File: config.mk
export PLATFORM = ihp-sg13g2
export DESIGN_NAME = alu_multiword_seq
export DESIGN_NICKNAME = d
export VERILOG_FILES = /design/src/rtl/alu_seq_pkg.sv /design/src/rtl/alu_word_slice.sv /design/src/rtl/alu_multiword_seq.sv
export SDC_FILE = /design/constraint.sdc
export NUM_CORES = 1
export LEC_CHECK = 0
export BUFFER_PORTS_ARGS = -buffer_cell sg13g2_buf_2
export CORE_MARGIN = 24
export CORE_UTILIZATION = 58
export CTS_BUF_LIST = sg13g2_buf_2
export DETAILED_ROUTE_END_ITERATION = 8
export PLACE_DENSITY = 0.91
export SYNTH_ARGS = -nofsm -noshare
export SYNTH_HDL_FRONTEND = slang
export SYNTH_SLANG_ARGS = --single-unit
File: constraint.sdc
create_clock -name clk -period 1.5 [get_ports clk]
set_input_delay 0 -clock clk [delete_from_list [all_inputs] [get_ports clk]]
set_output_delay 0 -clock clk [all_outputs]
set_load 0.02 [all_outputs]
File: src/rtl/alu_seq_pkg.sv
// Shared definitions for the multiword ALU sequencer: mode codes and FSM state encoding.
package alu_seq_pkg;

    localparam logic [2:0] MODE_ADD = 3'b000;
    localparam logic [2:0] MODE_SUB = 3'b001;
    localparam logic [2:0] MODE_AND = 3'b010;
    localparam logic [2:0] MODE_OR  = 3'b011;
    localparam logic [2:0] MODE_XOR = 3'b100;
    localparam logic [2:0] MODE_NOT = 3'b101;
    localparam logic [2:0] MODE_INC = 3'b110;
    localparam logic [2:0] MODE_DEC = 3'b111;

    typedef enum logic [1:0] {
        IDLE = 2'd0,
        RUN  = 2'd1,
        DONE = 2'd2
    } state_t;

endpackage

File: src/rtl/alu_word_slice.sv
// Combinational N-bit ALU slice; one word of a wide operation with carry/borrow chaining.
module alu_word_slice
    import alu_seq_pkg::*;
#(
    parameter int N = 4
) (
    input  logic [N-1:0] a,
    input  logic [N-1:0] b,
    input  logic         c,
    input  logic [2:0]   mode,
    input  logic         first,
    output logic [N-1:0] r,
    output logic         co
);

    logic [N-1:0] b_eff;
    logic         c_eff;
    logic [N:0]   sum;
    logic [N:0]   diff;

    // INC/DEC inject their +/-1 only into word 0; later words just ripple the chain bit.
    always_comb begin
        b_eff = b;
        c_eff = c;
        case (mode)
            MODE_INC: begin
                b_eff = first ? N'(1) : '0;
                c_eff = first ? 1'b0 : c;
            end
            MODE_DEC: begin
                b_eff = '0;
                c_eff = first ? 1'b1 : c;
            end
            default: ;
        endcase
    end

    // Borrow is the sign bit of the N+1-bit difference, i.e. a < b + c unsigned.
    assign sum  = {1'b0, a} + {1'b0, b_eff} + (N+1)'(c_eff);
    assign diff = {1'b0, a} - {1'b0, b_eff} - (N+1)'(c_eff);

    always_comb begin
        r  = '0;
        co = 1'b0;
        case (mode)
            MODE_ADD, MODE_INC: {co, r} = sum;
            MODE_SUB, MODE_DEC: {co, r} = diff;
            MODE_AND:           r = a & b;
            MODE_OR:            r = a | b;
            MODE_XOR:           r = a ^ b;
            MODE_NOT:           r = ~a;
            default:            ;
        endcase
    end

endmodule

File: src/rtl/alu_multiword_seq.sv
// Runs one W-bit ALU operation through an N-bit slice, one word per clock, LSW first.
// Optional zero flag output Z when ALU_MULTIWORD_SEQ_ZFLAG_EN is defined.
module alu_multiword_seq
    import alu_seq_pkg::*;
#(
    parameter int N     = 4,
    parameter int WORDS = 4
) (
    input  logic               clk,
    input  logic               nrst,
    input  logic               start,
    input  logic [2:0]         Mode,
    input  logic               CB_in,
    input  logic [N*WORDS-1:0] A,
    input  logic [N*WORDS-1:0] B,
    output logic               busy,
    output logic               done,
    output logic [N*WORDS-1:0] Result,
    output logic               CB_out
`ifdef ALU_MULTIWORD_SEQ_ZFLAG_EN
    ,
    output logic               Z
`endif
);

    localparam int W  = N * WORDS;
    localparam int IW = (WORDS > 1) ? $clog2(WORDS) : 1;

    state_t         state_q, state_d;
    logic [IW-1:0]  idx_q, idx_d;
    logic [W-1:0]   a_q, a_d;
    logic [W-1:0]   b_q, b_d;
    logic [2:0]     mode_q, mode_d;
    logic           chain_q, chain_d;
    logic [W-1:0]   acc_q, acc_d;
    logic [W-1:0]   result_q, result_d;
    logic           cb_q, cb_d;
`ifdef ALU_MULTIWORD_SEQ_ZFLAG_EN
    logic           nz_q, nz_d;
    logic           z_q, z_d;
`endif

    logic [N-1:0]   word_r;
    logic           word_co;
    logic           last_word;

    // Operands shift right one word per step, so the slice always sees the low word.
    alu_word_slice #(.N(N)) u_slice (
        .a     (a_q[N-1:0]),
        .b     (b_q[N-1:0]),
        .c     (chain_q),
        .mode  (mode_q),
        .first (idx_q == '0),
        .r     (word_r),
        .co    (word_co)
    );

    assign last_word = (idx_q == IW'(WORDS - 1));

    // NOTE: every _d signal is given its hold value first, so no path leaves it unassigned and no latch is inferred.
    always_comb begin
        state_d  = state_q;
        idx_d    = idx_q;
        a_d      = a_q;
        b_d      = b_q;
        mode_d   = mode_q;
        chain_d  = chain_q;
        acc_d    = acc_q;
        result_d = result_q;
        cb_d     = cb_q;
`ifdef ALU_MULTIWORD_SEQ_ZFLAG_EN
        nz_d     = nz_q;
        z_d      = z_q;
`endif
        case (state_q)
            IDLE, DONE: begin
                state_d = IDLE;
                if (start) begin
                    state_d = RUN;
                    idx_d   = '0;
                    a_d     = A;
                    b_d     = B;
                    mode_d  = Mode;
                    chain_d = (Mode == MODE_ADD || Mode == MODE_SUB) ? CB_in : 1'b0;
                    acc_d   = '0;
`ifdef ALU_MULTIWORD_SEQ_ZFLAG_EN
                    nz_d    = 1'b0;
`endif
                end
            end
            RUN: begin
                a_d     = a_q >> N;
                b_d     = b_q >> N;
                acc_d   = {word_r, acc_q[W-1:N]};
                chain_d = word_co;
                idx_d   = idx_q + IW'(1);
`ifdef ALU_MULTIWORD_SEQ_ZFLAG_EN
                nz_d    = nz_q | (|word_r);
`endif
                if (last_word) begin
                    state_d  = DONE;
                    result_d = acc_d;
                    cb_d     = word_co;
`ifdef ALU_MULTIWORD_SEQ_ZFLAG_EN
                    z_d      = ~(nz_q | (|word_r));
`endif
                end
            end
            default: state_d = IDLE;
        endcase
    end

    // NOTE: sequential state uses non-blocking assignments only; the datapath registers are reset too, since reset must clear them.
    always_ff @(posedge clk or negedge nrst) begin
        if (!nrst) begin
            state_q  <= IDLE;
            idx_q    <= '0;
            a_q      <= '0;
            b_q      <= '0;
            mode_q   <= '0;
            chain_q  <= 1'b0;
            acc_q    <= '0;
            result_q <= '0;
            cb_q     <= 1'b0;
`ifdef ALU_MULTIWORD_SEQ_ZFLAG_EN
            nz_q     <= 1'b0;
            z_q      <= 1'b0;
`endif
        end else begin
            state_q  <= state_d;
            idx_q    <= idx_d;
            a_q      <= a_d;
            b_q      <= b_d;
            mode_q   <= mode_d;
            chain_q  <= chain_d;
            acc_q    <= acc_d;
            result_q <= result_d;
            cb_q     <= cb_d;
`ifdef ALU_MULTIWORD_SEQ_ZFLAG_EN
            nz_q     <= nz_d;
            z_q      <= z_d;
`endif
        end
    end

    assign busy   = (state_q == RUN);
    assign done   = (state_q == DONE);
    assign Result = result_q;
    assign CB_out = cb_q;
`ifdef ALU_MULTIWORD_SEQ_ZFLAG_EN
    assign Z      = z_q;
`endif

endmodule

Yosys cells after proc, flatten, opt, wreduce, memory -nomap -nowiden
Cells that the tools add are included.
{ "totals": {"regBits": 73, "inputBits": 39} }
{ "op_classes": {"reduce_logical": 12, "n_bitwise": 4, "n_addsub": 5, "muxes": 21, "eq_ne": 13} }
{ "ops": {"columns": ["op", "n"], "rows": [
  ["16-bit one-hot mux with 2 select lines", 3],
  ["16-bit two-way mux", 3],
  ["4-bit one-hot mux with 6 select lines", 1],
  ["3-bit equality test, second input constant", 4],
  ["2-bit one-hot mux with 2 select lines", 2],
  ["4-bit one-hot mux with 2 select lines", 1],
  ["3-bit by 1-bit equality test with 1-bit output, second input constant", 2],
  ["3-bit by 2-bit equality test with 1-bit output, second input constant", 2],
  ["3-bit zero test", 2],
  ["1-bit two-way mux", 6],
  ["1-bit one-hot mux with 2 select lines", 3],
  ["2-bit AND reduction", 3],
  ["2-bit OR reduction", 3],
  ["4-bit by 4-bit adder with 5-bit output", 1],
  ["5-bit by 1-bit adder with 5-bit output", 1],
  ["4-bit by 4-bit subtractor with 5-bit output", 1],
  ["5-bit by 1-bit subtractor with 5-bit output", 1],
  ["4-bit AND", 1],
  ["2-bit equality test, second input constant", 2],
  ["2-bit zero test", 2],
  ["2-bit two-way mux", 2],
  ["4-bit NOT", 1],
  ["4-bit OR", 1],
  ["4-bit bitwise XOR", 1],
  ["other kinds (6)", 6]
]} }

Longest topological paths before layout
Gate-level depths: netlist of the first run.
{ "logic_depth": {"depth_word": 7, "depth_mapped": 9} }

Hierarchy
Synthesis of the first run repeated with hierarchy kept, for this count alone.
{ "unflattened": {"cells_unflattened": 417, "hier_area_um2": 6759.4} }
{ "modules_own_cells": {"columns": ["module", "area_each_um2", "n_inst", "cells_per_inst"], "rows": [
  ["alu_multiword_seq", 5175.6, 1, 254],
  ["alu_word_slice", 1583.8, 1, 163]
]} }

Least setup slack after synthesis of the first run
OpenSTA, ideal clock, no wires.
{ "synth_timing": {"path_kind": "register to register", "from": "register mode_q[1]", "to": "register result_q[14] (netlist: Result[14])", "period_less_slack_ps": 1334, "setup_ps": 128, "arrival_ps": 1207, "path_stages_with_launch": 9, "required_time_ps": 1372, "setup_slack_ps": 166, "n_path_buf": 1, "cell_sequence": "dfrbpq_1 and2_1 buf_1 a21oi_2 a221oi_1 nor2_1 a221oi_1 mux2_1 a22oi_1"} }
{ "synth_via": {"elab_chain_len": 5} }
{ "synth_lines": {"columns": ["item", "line_no", "text"], "rows": [
  ["from (decl)", "alu_multiword_seq.sv:33", "logic [2:0] mode_q, mode_d;"],
  ["from (signal assigned)", "alu_multiword_seq.sv:134", "mode_q <= mode_d;"],
  ["3-bit equality test", "alu_word_slice.sv:25, alu_word_slice.sv:45", null],
  ["4-bit one-hot mux with 2 select lines", "alu_word_slice.sv:25", "case (mode)"],
  ["4-bit by 4-bit subtractor with 5-bit output / 4-bit by 4-bit adder with 5-bit output (equally long branches)", "alu_word_slice.sv:40, alu_word_slice.sv:39", null],
  ["5-bit by 1-bit subtractor with 5-bit output / 5-bit by 1-bit adder with 5-bit output (equally long branches)", "alu_word_slice.sv:40, alu_word_slice.sv:39", null],
  ["4-bit one-hot mux with 6 select lines *", "alu_word_slice.sv:45", "case (mode)"],
  ["to (signal assigned)", "alu_multiword_seq.sv:137", "result_q <= result_d;"],
  ["to (decl)", "alu_multiword_seq.sv:36", "logic [W-1:0] result_q, result_d;"]
]} }
Every way passes the cells marked *; elsewhere a longest branch is shown, timed or not.
A chain may end at the register's enable or synchronous reset.

Worst setup path in the final report of the first run
{ "layout_timing": {"from": "register mode_q[1]", "to": "register result_q[15] (netlist: Result[15])"} }
Same word-level chain as after synthesis.

==> metrics.cfg, run 1 <==
[logic_synthesis]
synth_warnings=1
synthTopCellsByCount=69 x dfrbpq_1, 47 x o21ai_1, 44 x nand2_1
yosysUniqueCellTypes=28
synth_top_area_frac=0.521
synthCells=398
netlist_top_cells_area=dfrbpq_1 52%, o21ai_1 6.6%, a21oi_1 5.3%
synth_area_leader_cell=dfrbpq_1
synth_fp_nets=437
synth-main-ff-cell=dfrbpq_1
yosysMostFrequentCell=dfrbpq_1
ys_seq_area_frac=0.521
avgSynthCellArea_um2=16.3
synth_area_um2=6480
ys_ff_latch=69

[pwr]
p_leak_nw=231
irDropWorstVdd_uv=38200
power.density_nw_per_um2=895

[hold_path]
hold-path-cell-count=4
hold_start=start
hold_path_class=in -> reg
min_to=b_q[3]

[cts]
cts_num_sinks=69
htree_levels=4
max-clock-path-buffers=2
cts_buffers=17
tritoncts=done
root_buffer=buf_2
clock_latency_ns=0.33
clkSlewWorstSetupHoldPaths_ns=0.06

[run_status]
failed_checks=max-fanout violations
status=finished, violations left

[global_route]
grt_pass1_vias=3267
grt_pass1_wl_um=21900
grt_max_degree=17
grt_overflow=0
antenna_found_initial=0
grt_usage=0.0814

[timing]
finalSetupViolCount=0
maxSlewHeadroom=0.900
fin_ws_ns=0.108
final_hold_viol_count=0
worst_pin_slew_ns=0.250
min_period_over_period=0.928
slew_violations=0
drv_fanout=1
finalClockSkew_ns=0.0134
fin_crit_ns=1.39
fmax_mhz=719

[placed_design]
dp_hpwl_um=10200
dpl.cell_count=479
routabilityCongestion=0.524
pre_cts_ws_ns=0.00959
port_buffers=57

[routing]
num_vias=3493
drtIter0Drc=415
drt_drc_violations_left=0
viasPerCell=6.32
drt-metal2-wl_um=7210
wl_metal4_um=902
wl_um=13800
postRouteAntennaNets=0
wl_per_cell_um=25.0
first_pass_iters=5
dr_wl_metal3_um=5680

[critical_path]
crit_path_start=mode_q[1]
worstPathRequired_ns=1.70
crit_fanout=7
rrSetupSlack_ns=0.11
r2r-start=mode_q[1]
reg2regPathDepth=7
arrival_ns=1.59
path_class=reg -> reg
crit_path_start_kind=register
worst_setup_path_end_kind=register
r2r_end=Result[15]

[cells_and_area]
multi_input_area_um2=2740
nNetsFinal=583
regArea_um2=3390
antenna_cells=0
syn_to_final_growth_pct=24.4
instances_no_fill=553
fillers=446
drive_gt1_frac=0.159
utilization=0.749

[flow_run]
drv_cap=0

[floorplanning]
n_tap_cell=0
coreArea_um2=10800
start_util=0.602
fp.dieArea_um2=23600
num_io_pins=58
die_h_um=154
die_w_um=154
placementRows=27

## critical path, stage by stage (launching register included)
cell and delay [ns]:
dfrbpq_2 0.23, nand2_2 0.11, or3_1 0.18, a221oi_1 0.24
a221oi_1 0.13, a22oi_1 0.18, nand4_1 0.16, nand3_1 0.05
## per-stage QoR
step	TNS, ns	instance area, um^2	power, mW	hold slack, ns
5_1_grt	-0.0114	8070	7.67	0.0418
6_report	0	8070	7.22	0.0841
3_5_place_dp	0	7160	6.44	0.185
2_1_floorplan	0	6480	5.65	0.0956
4_1_cts	0	7990	7.14	0.0701
3_3_place_gp	0	7160	6.30	0.184
## final cells by class
| type | instances | area share |
|---|---|---|
| multi-input combinational | 273 | 0.340 |
| sequential | 69 | 0.420 |
| timing repair buffer | 155 | 0.195 |
| clock buffer | 17 | 0.0191 |
| inverter | 28 | 0.0191 |
| clock inverter | 11 | 0.00742 |
## where the power goes
part	total [mW]	internal (mW)	switching, mW
sequential	3.86	3.51	0.349
clock	0.654	0.242	0.412
combinational	2.71	1.14	1.57
## cells in the final DEF, fill, tap and decap left out, drive strengths merged, types with 2 or more instances in the layout
master and n:
nand2b 6, nand4 3, a221oi 12, nand2 45, inv 39, and2 24
xnor2 6, buf 135, a22oi 23, dlygate4sd3 37, a21oi 39, nor2b 4
or3 3, nor3 2, o21ai 47, and3 2, or2 4, dfrbpq 69
a21o 2, nor2 20, xor2 2, mux2 19, nand3 8
## worst max-delay path by stage
stage / cells after the start / end
6_report: 7 / Result[15]
5_1_grt: 9 / acc_q[15]
4_1_cts: 8 / acc_q[15]
3_5_place_dp: 7 / acc_q[15]
3_3_place_gp: 7 / acc_q[15]
2_1_floorplan: 8 / Result[14]
## flip-flops by register name, indices dropped and copies added (netlist names), 2 cells and up
| register | cells |
|---|---|
| mode_q | 3 |
| acc_q | 12 |
| state_q | 2 |
| b_q | 16 |
| idx_q | 2 |
| Result | 16 |
| a_q | 16 |
## logic make-up (layout without fill, tap and decap cells)
kind of cell / count (synthesis) / count (layout) / share of synthesized area
xor+xnor: 8 / 8 / 0.0179
simple gates: 123 / 123 / 0.159
buf+inv: 56 / 211 / 0.0582
mux: 19 / 19 / 0.0532
flops: 69 / 69 / 0.521
compound gates: 123 / 123 / 0.190
## layer usage
layer,vias to the layer above,GRT usage,part of all wire
Metal5,-,0,0.0038
Metal1,1736,-,-
Metal3,183,0.116,0.41
Metal4,10,0.00249,0.065
Metal2,1564,0.219,0.52
## repair_timing
item                                   4_1_cts  5_1_grt
gates cloned                                 0        0
endpoints found under the hold margin       40        0
hold buffers                                37        0
setup endpoints to repair                    2        7
pin swaps                                    2        9
resized for setup                            3        6
setup buffers                                1        8
Power figures use the tool's default switching activity.
==> run 2, diff against run 1 <==
- CORE_UTILIZATION: 58 -> 59
- PLACE_DENSITY: 0.91 -> 0.92
- SYNTH_HIERARCHICAL: default -> 1
==> metrics.cfg, run 2 <==
[run_status]
status=finished, violations left  ; unchanged
failed_checks=max-fanout violations  ; unchanged

[global_route]
grt_pass1_wl_um=25600  ; was 21900 um
antenna_found_initial=0  ; unchanged
grt_overflow=0  ; unchanged
use_metal2=0.256  ; was 0.219
grt_pass1_vias=3663  ; was 3267
busiest_layer=Metal2  ; unchanged
grt_usage=0.0948  ; was 0.0814
metal4_usage=0.00913  ; was 0.00249
grt_max_degree=17  ; unchanged
use_metal3=0.130  ; was 0.116

[routing]
first_pass_iters=5  ; unchanged
drt-metal2-wl_um=8150  ; was 7210 um
postRouteAntennaNets=0  ; unchanged
num_vias=3835  ; was 3493
drt_drc_violations_left=0  ; unchanged
wl_metal4_um=1960  ; was 902 um
dr_wl_metal3_um=6360  ; was 5680 um
wl_per_cell_um=29.1  ; was 25.0 um
viasPerCell=6.76  ; was 6.32
drtIter0Drc=359  ; was 415
wl_um=16500  ; was 13800 um

[logic_synthesis]
netlist_top_cells_area=dfrbpq_1 50%, o21ai_1 8.3%, mux2_1 6.7%  ; was dfrbpq_1 52%, o21ai_1 6.6%, a21oi_1 5.3%
synth_area_leader_cell=dfrbpq_1  ; unchanged
synth_fp_nets=456  ; was 437
synth_top_area_frac=0.500  ; was 0.521
synth_warnings=4  ; was 1
synth_area_um2=6760  ; was 6480 um^2
yosysMostFrequentCell=dfrbpq_1  ; unchanged
synthCells=417  ; was 398
ys_ff_latch=69  ; unchanged
yosysUniqueCellTypes=30  ; was 28
avgSynthCellArea_um2=16.2  ; was 16.3 um^2
synthTopCellsByCount=69 x dfrbpq_1, 62 x o21ai_1, 50 x inv_1  ; was 69 x dfrbpq_1, 47 x o21ai_1, 44 x nand2_1
ys_seq_area_frac=0.500  ; was 0.521
synth-main-ff-cell=dfrbpq_1  ; unchanged

[floorplanning]
coreArea_um2=10900  ; was 10800 um^2
n_tap_cell=0  ; unchanged
placementRows=27  ; unchanged
num_io_pins=58  ; unchanged
die_h_um=155  ; was 154 um
start_util=0.619  ; was 0.602
fp.dieArea_um2=24000  ; was 23600 um^2
die_w_um=155  ; was 154 um

[cells_and_area]
fillers=416  ; was 446
instances_no_fill=567  ; was 553
final_cell_mix=81 x buf_2, 66 x dfrbpq_1, 62 x o21ai_1  ; was 78 x buf_2, 65 x dfrbpq_1, 57 x buf_1
drive_gt1_frac=0.160  ; was 0.159
layout_commonest_cell=buf_2  ; unchanged
antenna_cells=0  ; unchanged
utilization=0.752  ; was 0.749
nNetsFinal=597  ; was 583
syn_to_final_growth_pct=21.4  ; was 24.4%

[timing]
finalClockSkew_ns=0.0170  ; was 0.0134 ns
finalSetupViolCount=0  ; unchanged
maxSlewHeadroom=0.829  ; was 0.900
worst_pin_slew_ns=0.429  ; was 0.250 ns
tns_ns=0  ; unchanged
final_hold_viol_count=0  ; unchanged
drv_fanout=1  ; unchanged
slew_violations=0  ; unchanged
fin_crit_ns=1.44  ; was 1.39 ns
holdWs_ns=0.0763  ; was 0.0841 ns
fmax_mhz=696  ; was 719 MHz
min_period_over_period=0.958  ; was 0.928

[critical_path]
arrival_ns=1.64  ; was 1.59 ns
reg2regPathDepth=9  ; was 7
r2r-start=idx_q[0]  ; was mode_q[1]
crit_path_start=idx_q[0]  ; was mode_q[1]
crit_fanout=6  ; was 7
rrSetupSlack_ns=0.06  ; was 0.11 ns
path_class=reg -> reg  ; unchanged
crit_path_start_kind=register  ; unchanged
worst_setup_path_end_kind=register  ; unchanged
worstPathRequired_ns=1.70  ; about the same

[pwr]
p_leak_nw=238  ; was 231 nW
total_power_mw=8.06  ; was 7.22 mW
power.density_nw_per_um2=981  ; was 895 nW/um^2
irDropWorstVdd_uv=12600  ; was 38200 uV

[cts]
tritoncts=done  ; unchanged
cts_num_sinks=69  ; unchanged
clock_latency_ns=0.32  ; was 0.33 ns
htree_levels=4  ; unchanged
cts_buffers=17  ; unchanged
root_buffer=buf_2  ; unchanged
max-clock-path-buffers=2  ; unchanged
clkSlewWorstSetupHoldPaths_ns=0.07  ; was 0.06 ns

[hold_path]
hold-path-cell-count=4  ; unchanged
hold_start=start  ; unchanged
hold_path_class=in -> reg  ; unchanged

[placed_design]
dpl.cell_count=499  ; was 479
routabilityCongestion=0.513  ; was 0.524
dp_hpwl_um=10800  ; was 10200 um
port_buffers=57  ; unchanged

[flow_run]
drv_cap=0  ; unchanged

-- run 2: cells by family (layout without fill, tap and decap cells) --
kind of cell              count (synthesis)  in the layout  share of synthesized area
and+or+nand+nor                         119            119                      0.150
AOI/OAI and AO/OA                       116            116                      0.172
buffers and inverters                    81            231                     0.0961
DFF                                      69             69                      0.500
muxes                                    25             25                     0.0671
xor gates and xnor gates                  7              7                     0.0150
-- run 2: timing repair --
action                                 in CTS  in global routing
endpoints found under the hold margin      40                  0
hold buffers                               38                  0
setup endpoints to repair                   0                 10
gates resized for setup                     0                  9
setup buffers                               0                  2
-- run 2: final timing paths --
kind	endpoint
worst max register to register	Result[14]
worst max-delay path	Result[14]
worst min register to register	acc_q[6]
max in group asynchronous	acc_q[13]
min in group asynchronous	a_q[10]
worst min-delay path	acc_q[4]
-- run 2: power breakdown --
group / switching (mW) / internal, mW
registers: 0.424 / 3.60
logic: 1.97 / 1.37
clock network: 0.447 / 0.243
-- run 2: worst max-delay path, cell delays in order (launching register included) --
cell and delay, ns:
dfrbpq_2 0.22, nor2_2 0.08, nand4_1 0.13, buf_1 0.11
nand2_1 0.04, o21ai_1 0.08, a221oi_1 0.22, mux2_1 0.16
nand4_1 0.13, mux2_1 0.14
-- run 2: final cells by class --
cell class	instances	area [um^2]	area share
Clock buffer	17	154	0.0188
Clock inverter	11	59.9	0.00729
Inverter	51	290	0.0354
Multi-Input combinational cell	267	2740	0.334
Sequential cell	69	3390	0.412
Timing Repair Buffer	152	1580	0.192
-- run 2: layer usage --
layer   vias to the layer above  part of all wire
Metal1                     1765                 -
Metal5                        -            0.0012
Metal2                     1772              0.49
Metal3                      296              0.39
Metal4                        2              0.12
-- run 2: through the flow --
stage | instance area [um^2] | setup WS [ns]
finish | 8210 | 0.0633
global route | 8210 | -0.0219
CTS | 8180 | 0.00980
detailed placement | 7340 | 0.0250
global placement | 7340 | 0.112
floorplan | 6760 | 0.175
